<file path="src/rtl/multicycle_controller_if.sv">
// Controller <-> datapath bundle: opcode from the IR in, strobes and decoded
// instruction-class flags out, plus status for the front panel.
interface multicycle_controller_if #(
  parameter int OPCODE_W = 3,
  parameter int ALUSEL_W = 2
);
  logic [OPCODE_W-1:0] opcode;
  logic                isLoad, isStore, isAdd, isSubtract, isExternal;
  logic                isAnd, isOr;
  logic                D_rd, D_wr;
  logic                IR_ld, PC_ld, wr_en;
  logic [ALUSEL_W-1:0] ALUSel;
  logic                run_mode, busy, halted, illegal;

  // controller side
  modport master (
    input  opcode,
    output isLoad, isStore, isAdd, isSubtract, isExternal, isAnd, isOr,
    output D_rd, D_wr, IR_ld, PC_ld, wr_en, ALUSel,
    output run_mode, busy, halted, illegal
  );

  // datapath / IR side
  modport slave (
    output opcode,
    input  isLoad, isStore, isAdd, isSubtract, isExternal, isAnd, isOr,
    input  D_rd, D_wr, IR_ld, PC_ld, wr_en, ALUSel,
    input  run_mode, busy, halted, illegal
  );
endinterface

</file>
<file path="src/rtl/multicycle_controller.sv">
// Multi-cycle control unit: FETCH -> DECODE -> EXEC -> WB per instruction,
// with single-step / free-run modes, memory-latency hold in EXEC, HALT and a
// sticky illegal-opcode flag. All strobes are Moore outputs of the state and
// the latched opcode, so an async reset drops them immediately.
module multicycle_controller #(
  parameter int OPCODE_W = 3,  // >= 3; values >= 8 are illegal
  parameter int ALUSEL_W = 2,  // >= 2
  parameter int MEM_LAT  = 2   // 1..15 cycles of D_rd/D_wr
) (
  input  logic clk,
  input  logic reset,
  input  logic leftBtnDebounce,
  input  logic rightBtnDebounce,
  multicycle_controller_if.master bus
);

  typedef enum logic [2:0] {
    st_idle, st_fetch, st_decode, st_exec, st_wb, st_halt
  } state_t;

  state_t     state, nxt;
  logic       left_q, left_p, right_q, right_p;
  logic       left_rise, right_rise;
  logic       run_mode_q, illegal_q, set_illegal;
  logic [2:0] op_q;
  logic [3:0] cnt;
  logic       cnt_last, mem_op, op_hi, in_ex;

  // Any opcode bit above the 3-bit map makes the instruction illegal.
  if (OPCODE_W > 3) begin : g_hi
    assign op_hi = |bus.opcode[OPCODE_W-1:3];
  end else begin : g_nohi
    assign op_hi = 1'b0;
  end

  assign left_rise  = left_q & ~left_p;
  assign right_rise = right_q & ~right_p;
  assign mem_op     = (op_q[2:1] == 2'b00);       // LOAD or STORE
  assign cnt_last   = (cnt == 4'(MEM_LAT - 1));
  assign in_ex      = (state == st_exec) || (state == st_wb);

  // Button synchroniser stage plus previous-value register for edge detect.
  always_ff @(posedge clk or negedge reset) begin
    if (!reset) begin
      left_q  <= 1'b0;
      left_p  <= 1'b0;
      right_q <= 1'b0;
      right_p <= 1'b0;
    end else begin
      left_q  <= leftBtnDebounce;
      left_p  <= left_q;
      right_q <= rightBtnDebounce;
      right_p <= right_q;
    end
  end

  // Mode toggle (frozen in HALT) and sticky illegal flag.
  always_ff @(posedge clk or negedge reset) begin
    if (!reset) begin
      run_mode_q <= 1'b0;
      illegal_q  <= 1'b0;
    end else begin
      if (right_rise && state != st_halt) run_mode_q <= ~run_mode_q;
      if (set_illegal) illegal_q <= 1'b1;
    end
  end

  // Opcode latched in DECODE; flags in EXEC/WB come from this copy.
  always_ff @(posedge clk or negedge reset) begin
    if (!reset)                  op_q <= '0;
    else if (state == st_decode) op_q <= bus.opcode[2:0];
  end

  // Memory-latency counter: runs only while a LOAD/STORE sits in EXEC.
  always_ff @(posedge clk or negedge reset) begin
    if (!reset)                                          cnt <= '0;
    else if (state == st_exec && mem_op && !cnt_last)    cnt <= cnt + 4'd1;
    else                                                 cnt <= '0;
  end

  // State register.
  always_ff @(posedge clk or negedge reset) begin
    if (!reset) state <= st_idle;
    else        state <= nxt;
  end

  // Next-state and output decode.
  always_comb begin
    nxt            = state;
    set_illegal    = 1'b0;
    bus.isLoad     = 1'b0;
    bus.isStore    = 1'b0;
    bus.isAdd      = 1'b0;
    bus.isSubtract = 1'b0;
    bus.isAnd      = 1'b0;
    bus.isOr       = 1'b0;
    bus.isExternal = 1'b0;
    bus.ALUSel     = '0;
    bus.IR_ld      = (state == st_fetch);
    bus.PC_ld      = (state == st_decode);
    bus.D_rd       = (state == st_exec) && (op_q == 3'b000);
    bus.D_wr       = (state == st_exec) && (op_q == 3'b001);
    bus.wr_en      = (state == st_wb);   // WB is only reached by writing ops
    bus.run_mode   = run_mode_q;
    bus.illegal    = illegal_q;
    bus.halted     = (state == st_halt);
    bus.busy       = (state != st_idle) && (state != st_halt);

    case (state)
      st_idle:   if (run_mode_q || left_rise) nxt = st_fetch;
      st_fetch:  nxt = st_decode;
      st_decode: begin
        if (op_hi) begin
          set_illegal = 1'b1;
          nxt         = st_idle;
        end else if (bus.opcode[2:0] == 3'b111) begin
          nxt = st_halt;
        end else begin
          nxt = st_exec;
        end
      end
      st_exec: begin
        if (!mem_op)                nxt = st_wb;
        else if (cnt_last) begin
          if (op_q == 3'b000)       nxt = st_wb;
          else                      nxt = run_mode_q ? st_fetch : st_idle;
        end
      end
      st_wb:     nxt = run_mode_q ? st_fetch : st_idle;
      st_halt:   nxt = st_halt;
      default:   nxt = st_idle;
    endcase

    if (in_ex) begin
      case (op_q)
        3'b000: bus.isLoad = 1'b1;
        3'b001: bus.isStore = 1'b1;
        3'b010: begin bus.isAdd = 1'b1;      bus.ALUSel = ALUSEL_W'(2'd0); end
        3'b011: begin bus.isSubtract = 1'b1; bus.ALUSel = ALUSEL_W'(2'd1); end
        3'b100: begin bus.isAnd = 1'b1;      bus.ALUSel = ALUSEL_W'(2'd2); end
        3'b101: begin bus.isOr = 1'b1;       bus.ALUSel = ALUSEL_W'(2'd3); end
        3'b110: bus.isExternal = 1'b1;
        default: ;
      endcase
    end
  end

endmodule
</file>
<file path="src/flat_wrapper.sv">
// flat-port wrapper written by rule: the top's interface ports become plain ports
module multicycle_controller_flat 
#(
  parameter int OPCODE_W = 3,                                  
  parameter int ALUSEL_W = 2,         
  parameter int MEM_LAT  = 2                               
)
  (clk, reset, leftBtnDebounce, rightBtnDebounce, bus_opcode, bus_isLoad, bus_isStore, bus_isAdd, bus_isSubtract, bus_isExternal, bus_isAnd, bus_isOr, bus_D_rd, bus_D_wr, bus_IR_ld, bus_PC_ld, bus_wr_en, bus_ALUSel, bus_run_mode, bus_busy, bus_halted, bus_illegal);
  multicycle_controller_if #(.OPCODE_W(OPCODE_W), .ALUSEL_W(ALUSEL_W)) bus_i ();
  input  logic clk;
  input  logic reset;
  input  logic leftBtnDebounce;
  input  logic rightBtnDebounce;
  input wire logic [$bits(bus_i.opcode)-1:0] bus_opcode;
  output wire logic [$bits(bus_i.isLoad)-1:0] bus_isLoad;
  output wire logic [$bits(bus_i.isStore)-1:0] bus_isStore;
  output wire logic [$bits(bus_i.isAdd)-1:0] bus_isAdd;
  output wire logic [$bits(bus_i.isSubtract)-1:0] bus_isSubtract;
  output wire logic [$bits(bus_i.isExternal)-1:0] bus_isExternal;
  output wire logic [$bits(bus_i.isAnd)-1:0] bus_isAnd;
  output wire logic [$bits(bus_i.isOr)-1:0] bus_isOr;
  output wire logic [$bits(bus_i.D_rd)-1:0] bus_D_rd;
  output wire logic [$bits(bus_i.D_wr)-1:0] bus_D_wr;
  output wire logic [$bits(bus_i.IR_ld)-1:0] bus_IR_ld;
  output wire logic [$bits(bus_i.PC_ld)-1:0] bus_PC_ld;
  output wire logic [$bits(bus_i.wr_en)-1:0] bus_wr_en;
  output wire logic [$bits(bus_i.ALUSel)-1:0] bus_ALUSel;
  output wire logic [$bits(bus_i.run_mode)-1:0] bus_run_mode;
  output wire logic [$bits(bus_i.busy)-1:0] bus_busy;
  output wire logic [$bits(bus_i.halted)-1:0] bus_halted;
  output wire logic [$bits(bus_i.illegal)-1:0] bus_illegal;
  assign bus_i.opcode = bus_opcode;
  assign bus_isLoad = bus_i.isLoad;
  assign bus_isStore = bus_i.isStore;
  assign bus_isAdd = bus_i.isAdd;
  assign bus_isSubtract = bus_i.isSubtract;
  assign bus_isExternal = bus_i.isExternal;
  assign bus_isAnd = bus_i.isAnd;
  assign bus_isOr = bus_i.isOr;
  assign bus_D_rd = bus_i.D_rd;
  assign bus_D_wr = bus_i.D_wr;
  assign bus_IR_ld = bus_i.IR_ld;
  assign bus_PC_ld = bus_i.PC_ld;
  assign bus_wr_en = bus_i.wr_en;
  assign bus_ALUSel = bus_i.ALUSel;
  assign bus_run_mode = bus_i.run_mode;
  assign bus_busy = bus_i.busy;
  assign bus_halted = bus_i.halted;
  assign bus_illegal = bus_i.illegal;
  multicycle_controller #(.OPCODE_W(OPCODE_W), .ALUSEL_W(ALUSEL_W), .MEM_LAT(MEM_LAT)) u_core (.clk(clk), .reset(reset), .leftBtnDebounce(leftBtnDebounce), .rightBtnDebounce(rightBtnDebounce), .bus(bus_i));
endmodule
</file>
<file path="config.mk">
export PLATFORM = ihp-sg13g2
export DESIGN_NAME = multicycle_controller_flat
export DESIGN_NICKNAME = d
export VERILOG_FILES = /design/src/rtl/multicycle_controller_if.sv /design/src/rtl/multicycle_controller.sv /design/src/flat_wrapper.sv
export SDC_FILE = /design/constraint.sdc
export NUM_CORES = 1
export LEC_CHECK = 0
export BUFFER_PORTS_ARGS = -buffer_cell sg13g2_buf_2
export CORE_AREA = 20 20 83 86
export CTS_CLUSTER_DIAMETER = 80
export DETAILED_ROUTE_END_ITERATION = 8
export DIE_AREA = 0 0 103 106
export PLACE_DENSITY_LB_ADDON = 0.25
export SLEW_MARGIN = 10
export SYNTH_ARGS = -nofsm -noshare
export SYNTH_HDL_FRONTEND = slang
export SYNTH_SLANG_ARGS = --single-unit
</file>
<file path="constraint.sdc">
create_clock -name clk -period 1 [get_ports clk]
set_clock_uncertainty 0.15 [all_clocks]
set_input_delay 0.05 -clock clk [delete_from_list [all_inputs] [get_ports clk]]
set_output_delay 0.05 -clock clk [all_outputs]
set_load 0.005 [all_outputs]
</file>
==> results by stage, run 1 <==
Clocking:
- The clock-pin slew on the worst setup and hold paths is 0.06 ns.
- The number of clock buffers added by TritonCTS is 5.
- Counting along the longest clock path gives a buffer depth of 2.
- The later pin in the worst-skew pair is clocked with a latency of 0.18 ns.
- Clock tree synthesis found a total of 15 sinks.
- TritonCTS built the clock tree.
- The root buffer cell is sg13g2_buf_2.
- The H-tree was split into 2 levels.

Cells and area:
- The final non-filler cell total is 147.
- Registers take 737 sq um.
- The number of diodes added for antenna fixing is 0.
- Compared with the post-synthesis result, the final layout area differs by 47.5%.
- Counting the fill cells in the layout gives 207.
- In the final layout, the share of cells above drive strength 1 is 35.4%.
- Summing all multi-input logic gate instances after layout gives 679 sq um.
- With fillers left out, the area of the finished cells amounts to 2110 sq um.
- The post-layout net count is ~150.

Detailed routing:
- The total wire length after detailed routing is between 3000 and 4000 um.
- The routed length per placed instance is 21.4 um.
- The wire length on Metal4 is 84 um.
- The number of vias per cell is 4.96.
- The number of nets with antenna violations after detailed routing is 0.
- The remaining design rule violation count is 0.
- The vias after detailed routing is 729.
- Routed signal wires occupy layers up through Metal4.
- After the first detailed-routing iteration, the DRC count stood at between 50 and 60.
- After detailed routing, the Metal3 layer carries 1140 um of wire.
- The routed length on Metal2 is 1920 um.
- The detailed-routing iteration count for the pre-antenna-repair pass is 4.

Timing:
- Setup repair after global routing could not meet its margin everywhere.
- In the post-route analysis, the smallest setup slack over all paths is -0.200 ns.
- Setup violations remaining at the end of the flow were counted as 21.
- The number of pins with negative max-slew slack in the final report is 0.
- The routed design could run at a clock period as short as 1.20 ns.
- In this run the tightest slew margin relative to its limit is 92.8%.
- The number of max-fanout violations in the final report was 0.
- The final number of hold-violating endpoints is 0.
- The transition time of the tightest slew-check pin is 0.181 ns.
- For this run, the top clock speed supported by timing is about 830 MHz.
- The final cycle utilization of the critical path is 120%.

Power and ir drop:
- The power per cell area is 1120 nW/um^2.
- The static leakage is 119 nW.
- Of the total power, combinational logic draws 41.9%.
- The power share of the sequential group is 46.8%.
- Cell internal power was estimated by the tool at 0.00167 W.
- The clock share of power is 11.2%.
- Of the total power, the share spent switching nets is 28.8%.
- VDD sags by at most 12.0 mV.
- Summed over all nets, the switching power comes to 0.000679 W.

Global routing:
- The first global-routing pass estimated 5050 um of wire.
- The via count of the first global-routing pass is 794.
- The maximum number of pins on one net before global-route repair is 8.
- The number of antenna violations at the first check in global routing is 0.
- Across every metal layer, demand over resource in global routing totals 4.37%.
- For this run the aggregate overflow at the end of global routing stands at 0.

Placement:
- The final weighted congestion in routability-driven placement is 0.502.
- Detailed placement ended at an HPWL of 2350 um.
- Once placement finished, the instance area stood at 1730 sq um.
- The number of input and output port buffers inserted is 23.
- The number of placed instances with taps included is 123.

Die:
- The floorplan step defined a die boundary enclosing 10900 sq um.
- The overall die width is 103 um.
- The region available for standard cell placement spans 3770 sq um.
- The boundary pin count is 25.
- The die span in y is 106 um.
- The row count is 16.
- The number of tap cells inserted is 0.
- The initial core utilization is 37.8%.

Logic synthesis:
- For this run, the number of Yosys warnings is 1.
- Counting distinct cell types in the post-synthesis netlist gives 25.
- Ranked by total cell area, the synthesized netlist is headed by sg13g2_dfrbpq_1 51%, sg13g2_nor2_1 5.6%, sg13g2_and2_1 3.8%, sg13g2_and3_1 3.6%, sg13g2_buf_16 3.2%.
- The portion of the post-synthesis area used by sequential elements is 51.5%.
- The number of nets in the synthesized netlist is 89.
- Of the post-synthesis cell area, the dominant cell type holds approximately 50%.
- Summing every instance area after synthesis gives roughly 1400 sq um.
- The number of instances in the synthesized netlist is 82.
- sg13g2_dfrbpq_1 takes more of the synthesized area than any other cell.
- The post-synthesis average cell area is 17.4 sq um.
- After synthesis the netlist holds a flip-flop and latch count of 15.

Outcome:
- The run finished, with violations left.
- The checks that failed: setup timing.

Critical path:
- The required time of the critical path is roughly 0.80 ns.
- STA classifies the critical path endpoint as an output pin.
- The biggest fanout along the worst timing path is 3.
- The startpoint-to-endpoint class of the critical path is flip-flop to output pin.
- STA puts the critical path data arrival time at 1.00 ns.
- The type of origin of the critical path is a flip-flop.

Worst hold path:
- The path class of the tightest hold or removal check is flip-flop to flip-flop.

Run:
- Max-cap violations in this run came to 0.
[registers in the layout, summed over array words and instances (netlist names)]
name and cells:
u_core.left_q 1, u_core.op_q 3, u_core.right_p 1, u_core.left_p 1
u_core.right_q 1, u_core.bus.run_mode 1, u_core.state 3, u_core.cnt 4
[layer usage]
| metal | up-vias | global-route usage (%) |
|---|---|---|
| Metal2 | 302 | 12.5 |
| Metal5 | - | 0 |
| Metal3 | 12 | 6.02 |
| Metal1 | 415 | - |
| Metal4 | 0 | 0 |
[power groups by stage]
stage          combinational (W)  clock [W]  sequential (W)
2_1_floorplan           0.000472          0         0.00113
3_3_place_gp            0.000741          0         0.00110
3_5_place_dp            0.000763          0         0.00110
4_1_cts                 0.000888   0.000269         0.00110
5_1_grt                  0.00109   0.000297         0.00111
6_report                0.000987   0.000265         0.00110
[stage by stage]
step / total power (W) / hold WS (ns) / setup TNS, ns / setup WS (ns) / util (%)
2_1_floorplan: 0.00160 / -0.0678 / -0.0815 / -0.0364 / -
3_3_place_gp: 0.00184 / -0.00867 / -0.0521 / -0.0300 / 46.0
3_5_place_dp: 0.00187 / -0.00816 / -0.117 / -0.0416 / 46.0
4_1_cts: 0.00226 / 0.0714 / -2.60 / -0.194 / 53.5
5_1_grt: 0.00250 / 0.0848 / -4.55 / -0.277 / 55.8
6_report: 0.00235 / 0.0708 / -2.89 / -0.200 / 55.8
[logic make-up (layout without fill, tap and decap cells)]
| family | after synthesis | after routing | synth area share [%] |
|---|---|---|---|
| flip-flops | 15 | 15 | 51.5 |
| XOR/XNOR | 6 | 6 | 6.10 |
| buffers and inverters | 6 | 71 | 5.21 |
| other | 1 | 1 | 0.508 |
| AND/OR/NAND/NOR | 46 | 46 | 30.6 |
| AO/OA/AOI/OAI | 7 | 7 | 4.83 |
| multiplexers | 1 | 1 | 1.27 |
[critical path, cell delays in order (launching register included)]
cell and delay, ns:
sg13g2_dfrbpq_1 0.19, sg13g2_nand2b_1 0.10, sg13g2_o21ai_1 0.10, sg13g2_buf_2 0.13, sg13g2_and2_1 0.12, sg13g2_and2_1 0.09
sg13g2_buf_2 0.08
[placed cells by master (no fill, tap or decap), drive strengths merged, types with 2 or more instances in the layout]
cell type	count
nand3b	3
nand2b	4
nor2	13
nor4	2
and2	6
xnor2	3
or3	2
a21oi	3
nor3	5
inv	5
dlygate4sd3	6
dfrbpq	15
xor2	3
o21ai	3
and3	4
buf	60
nand2	4
[cell usage after synthesis]
cell              n
sg13g2_nor2_1    11
sg13g2_nor4_1     2
sg13g2_and3_1     4
sg13g2_tielo      1
sg13g2_inv_1      4
sg13g2_a21oi_1    3
sg13g2_a221oi_1   1
sg13g2_nor3_1     5
sg13g2_nor2_2     2
sg13g2_buf_1      1
sg13g2_xnor2_1    3
sg13g2_and2_1     6
sg13g2_or3_2      1
sg13g2_nor2b_1    1
sg13g2_nand2b_1   4
sg13g2_nand3b_1   3
sg13g2_xor2_1     3
sg13g2_dfrbpq_1  15
sg13g2_or4_1      1
sg13g2_buf_16     1
sg13g2_o21ai_1    3
sg13g2_mux2_1     1
sg13g2_or3_1      1
sg13g2_nand2_1    4
sg13g2_nand3_1    1
[final timing paths]
path,start,end,slack [ns],cells after the start
worst max-delay path,u_core.state[1],bus_isOr,-0.20,6
worst min-delay path,u_core.right_q,u_core.right_p,0.07,0
worst max register to register,u_core.state[2],u_core.cnt[2],-0.12,6
worst min register to register,u_core.right_q,u_core.right_p,0.07,0
max in group asynchronous,reset,u_core.cnt[2],0.17,3
min in group asynchronous,reset,u_core.op_q[2],0.28,2
[area by class of cell]
cell class / instances / area share [%]
flip-flops and latches: 15 / 35.0
multi-input cells: 60 / 32.2
repair buffers: 59 / 28.3
clock buffers: 7 / 2.84
inverters: 4 / 1.03
tie cells: 1 / 0.345
clock inverters: 1 / 0.258
[what timing repair did]
action | CTS | global route
setup endpoints to repair | 22 | 26
gates resized for setup | 13 | 10
pin swaps | 8 | 8
endpoints found under the hold margin | 8 | 0
hold buffers | 6 | 0
setup buffers | 10 | 2
Note: power is estimated with default switching activity, not from simulation.
==> inputs of run 2 (changes only) <==
--- a/config.mk
+++ b/config.mk
@@ -6,10 +6,10 @@
 export NUM_CORES = 1
 export LEC_CHECK = 0
 export BUFFER_PORTS_ARGS = -buffer_cell sg13g2_buf_2
-export CORE_AREA = 20 20 83 86
+export CORE_MARGIN = 25
+export CORE_UTILIZATION = 35
 export CTS_CLUSTER_DIAMETER = 80
 export DETAILED_ROUTE_END_ITERATION = 8
-export DIE_AREA = 0 0 103 106
 export PLACE_DENSITY_LB_ADDON = 0.25
 export SLEW_MARGIN = 10
 export SYNTH_ARGS = -nofsm -noshare
==> run 2 against run 1 <==
  * The flow still finishes with violations (setup timing)
  * Register-to-register slack improved by 0.02 ns
  * Power down 0.24%
  * Final cell count fell by 2.0%
  * Largest power group unchanged
  * Critical endpoint is now bus_D_rd
  * Global-route usage fell by 0.75 points
  * Die area up 19%
  * Critical path depth fell by 1
  * Combinational power down 3.1%
  * Sequential power barely moved
  * Largest cell class unchanged
  * Utilization shrank 0.99 points
==> results by stage, run 2 (same netlist as run 1, synthesis figures left out) <==
Outcome:
- The flow ran to the end, but the final reports show violations.
- The final reports fail on setup timing.

Clocking:
- The root buffer cell is sg13g2_buf_2.
- The deepest clock path buffer count is 2.
- The number of buffers added by the clock tree synthesis step is 5.
- After clock tree synthesis, the clock-pin slew on the worst setup and hold paths is 0.06 ns.
- The clock drives 15 sinks.
- The H-tree generated during clock tree synthesis spans 2 levels.
- TritonCTS built the clock tree.
- The clock reaches the later pin of the worst-skew pair after roughly 0.19 ns.

Timing:
- The smallest setup slack after layout is -0.178 ns.
- The number of pins with negative max-slew slack in the final report was 0.
- Setup repair after global routing could not meet its margin everywhere.
- The final number of hold-violating endpoints was 0.
- For the pin with the worst max-slew slack, the measured transition is between 0.15 and 0.2 ns.
- Of the available clock period, the critical path in the final layout requires 118%.
- The peak clock frequency supported by timing is 849 MHz.
- The clock period minus worst slack is 1.18 ns.
- The worst slew margin relative to its limit is 92.9%.
- The number of max-fanout violations in the final report was 0.
- The number of setup violations in the final report is 25.
- Hold timing on the final database bottoms out at a slack of 0.0597 ns.

Power and ir drop:
- The static leakage is 122 nW.
- The power per cell area is 1120 nW/um^2.
- The peak ir drop on the vdd network is 10.1 mV.

Critical path:
- The required time of the critical path is 0.80 ns.
- The startpoint-to-endpoint class of the critical path is flip-flop to output pin.
- The critical path goes through nand3b_1 -> buf_2 -> or3_2 -> nor2_2 -> buf_2.
- In this run the worst setup path begins at u_core.state[2].
- The delay of the slowest critical-path stage is 0.22 ns.
- Of all nets on the critical path, the largest fanout is 4.
- The worst setup path is captured at an output pin.
- STA classifies the critical path startpoint as a flip-flop.
- Together, buffers and inverters on the worst path number 2.
- The source of the worst register-to-register timing path is u_core.state[2].
- The worst path arrival time is 0.98 ns.
- The cell that appears most often on the critical path is sg13g2_buf_2.
- The cell with the largest stage delay on the worst path is sg13g2_or3_2.
- Broken down by cell family, the worst path's largest delay share belongs to simple AND/OR/NAND/NOR gates.

Detailed routing:
- The routed design uses 1110 um of Metal3 wire.
- The detailed-routing iteration count for the pre-antenna-repair pass is 4.
- The routed length on Metal2 is 2030 um.
- Dividing the detail-routed via count by the number of cells gives 5.31.
- After detailed routing, the average wire length per cell comes to 22.6 um.
- The detailed router placed 765 vias in this run.
- The number of nets with antenna violations after detailed routing is 0.
- Detailed routing placed a total of 107 um of wire on Metal4.
- After detailed routing, the total wire length is 3250 um.
- The remaining design rule violation count is 0.
- The number of violations reported at the end of detailed-routing iteration 0 is 36.

Global routing:
- The global-route wire length before repair is 4790 um.
- The via count of the first global-routing pass is 732.
- The number of antenna violations at the first check in global routing came to 0.
- The remaining global-route overflow is 0.
- Global routing used 3.62% of the available tracks across all layers.
- The maximum number of pins on one net before global-route repair is 9.

Die:
- The row count is 16.
- The floorplan step defined a die boundary enclosing 13000 sq um.
- The initial core utilization is 37.3%.
- The flow inserted 0 tap cells.
- The core box area is 3830 sq um.
- The die is 114 um tall.
- During I/O placement, the number of pins put on the boundary was 25.
- Measured along the x axis, the die boundary spans 114 um.

Placement:
- At the end of routability-driven placement, the weighted congestion stood at between 0.4 and 0.5.
- The worst slack at placement is -0.00764 ns.
- The detailed placer's ending HPWL is 2320 um.
- The number of placed instances with taps included is 121.
- Buffers placed on the I/O ports in this run total 23.

Cells and area:
- The library cells used most frequently in the layout, excluding fill and tap cells, are 36 x sg13g2_buf_2, 17 x sg13g2_buf_1, 13 x sg13g2_dfrbpq_1.
- The most common cell after layout, fill and taps aside is sg13g2_buf_2.
- The proportion of layout cells with a drive suffix above 1 is 42.4%.
- The post-layout net count is 150.
- The area used by sequential logic in the layout is ~740 sq um.
- The number of diodes added for antenna fixing is 0.
- The area of the multi-input gates is 695 sq um.
- Fill cells in the final layout number between 200 and 250.
- The area growth from synthesis to layout is 47.1%.
- For this run, the number of standard cells in the final layout without fillers is between 100 and 150.
- The largest registers in the layout are u_core.cnt (4), u_core.op_q (3), u_core.state (3).
- The register with the most flip-flops in the final layout is u_core.cnt.
- The flip-flop count of the largest register, all copies and words added is 4.

Worst hold path:
- In this run the worst hold path is classified as flip-flop to flip-flop.
- The hold path startpoint is u_core.left_q.

Run:
- Across the run, the number of max-cap violations was 0.
[run 2: final cells by class]
cell class / count / share of cell area [%]
Sequential cell: 15 / 35.1
Tie cell: 1 / 0.345
Multi-Input combinational cell: 60 / 33.1
Clock buffer: 7 / 2.85
Inverter: 4 / 1.04
Clock inverter: 1 / 0.259
Timing Repair Buffer: 56 / 27.3
[run 2: metrics by stage]
stage / power [W] / TNS (ns) / util [%] / area, sq um
after floorplan: 0.00160 / -0.0815 / - / 1430
after global placement: 0.00185 / -0.00279 / 45.0 / 1720
after global routing: 0.00252 / -4.78 / 54.8 / 2100
after CTS: 0.00225 / -2.26 / 52.4 / 2010
final: 0.00235 / -2.69 / 54.8 / 2100
after detailed placement: 0.00186 / -0.0150 / 45.0 / 1720
[run 2: worst reg2reg max path: stages (launching register included)]
cell	delay, ns
sg13g2_dfrbpq_2	0.20
sg13g2_nand3b_1	0.12
sg13g2_buf_2	0.11
sg13g2_or3_2	0.22
sg13g2_nor2_2	0.09
sg13g2_or3_1	0.10
[run 2: layer usage]
metal / vias to the layer above / track usage, % / part of all wire (%)
Metal2: 334 / 10.5 / 62
Metal3: 20 / 4.68 / 34
Metal1: 411 / - / -
Metal4: 0 / 0 / 3.3
Metal5: - / 0 / 0
[run 2: worst paths after layout]
kind                                    to  slack, ns  depth (start not counted)
setup reg to reg           u_core.state[1]      -0.10                          5
max in group asynchronous    u_core.cnt[3]       0.17                          3
hold / removal               u_core.left_p       0.06                          0
setup / recovery                  bus_D_rd      -0.18                          5
min in group asynchronous   u_core.right_q       0.31                          2
hold reg to reg              u_core.left_p       0.06                          0
[run 2: timing repair]
action	4_1_cts	5_1_grt
hold buffers	6	0
resized for setup	11	18
hold endpoints to repair	12	0
setup buffers	10	3
pin swaps	5	8
setup endpoints to repair	21	27
[run 2: report_power, final]
part           internal (W)  switching [W]  total [W]
registers           0.00102       0.000106    0.00112
clock network      0.000124       0.000145   0.000270
logic              0.000523       0.000432   0.000956
total               0.00166       0.000683    0.00235
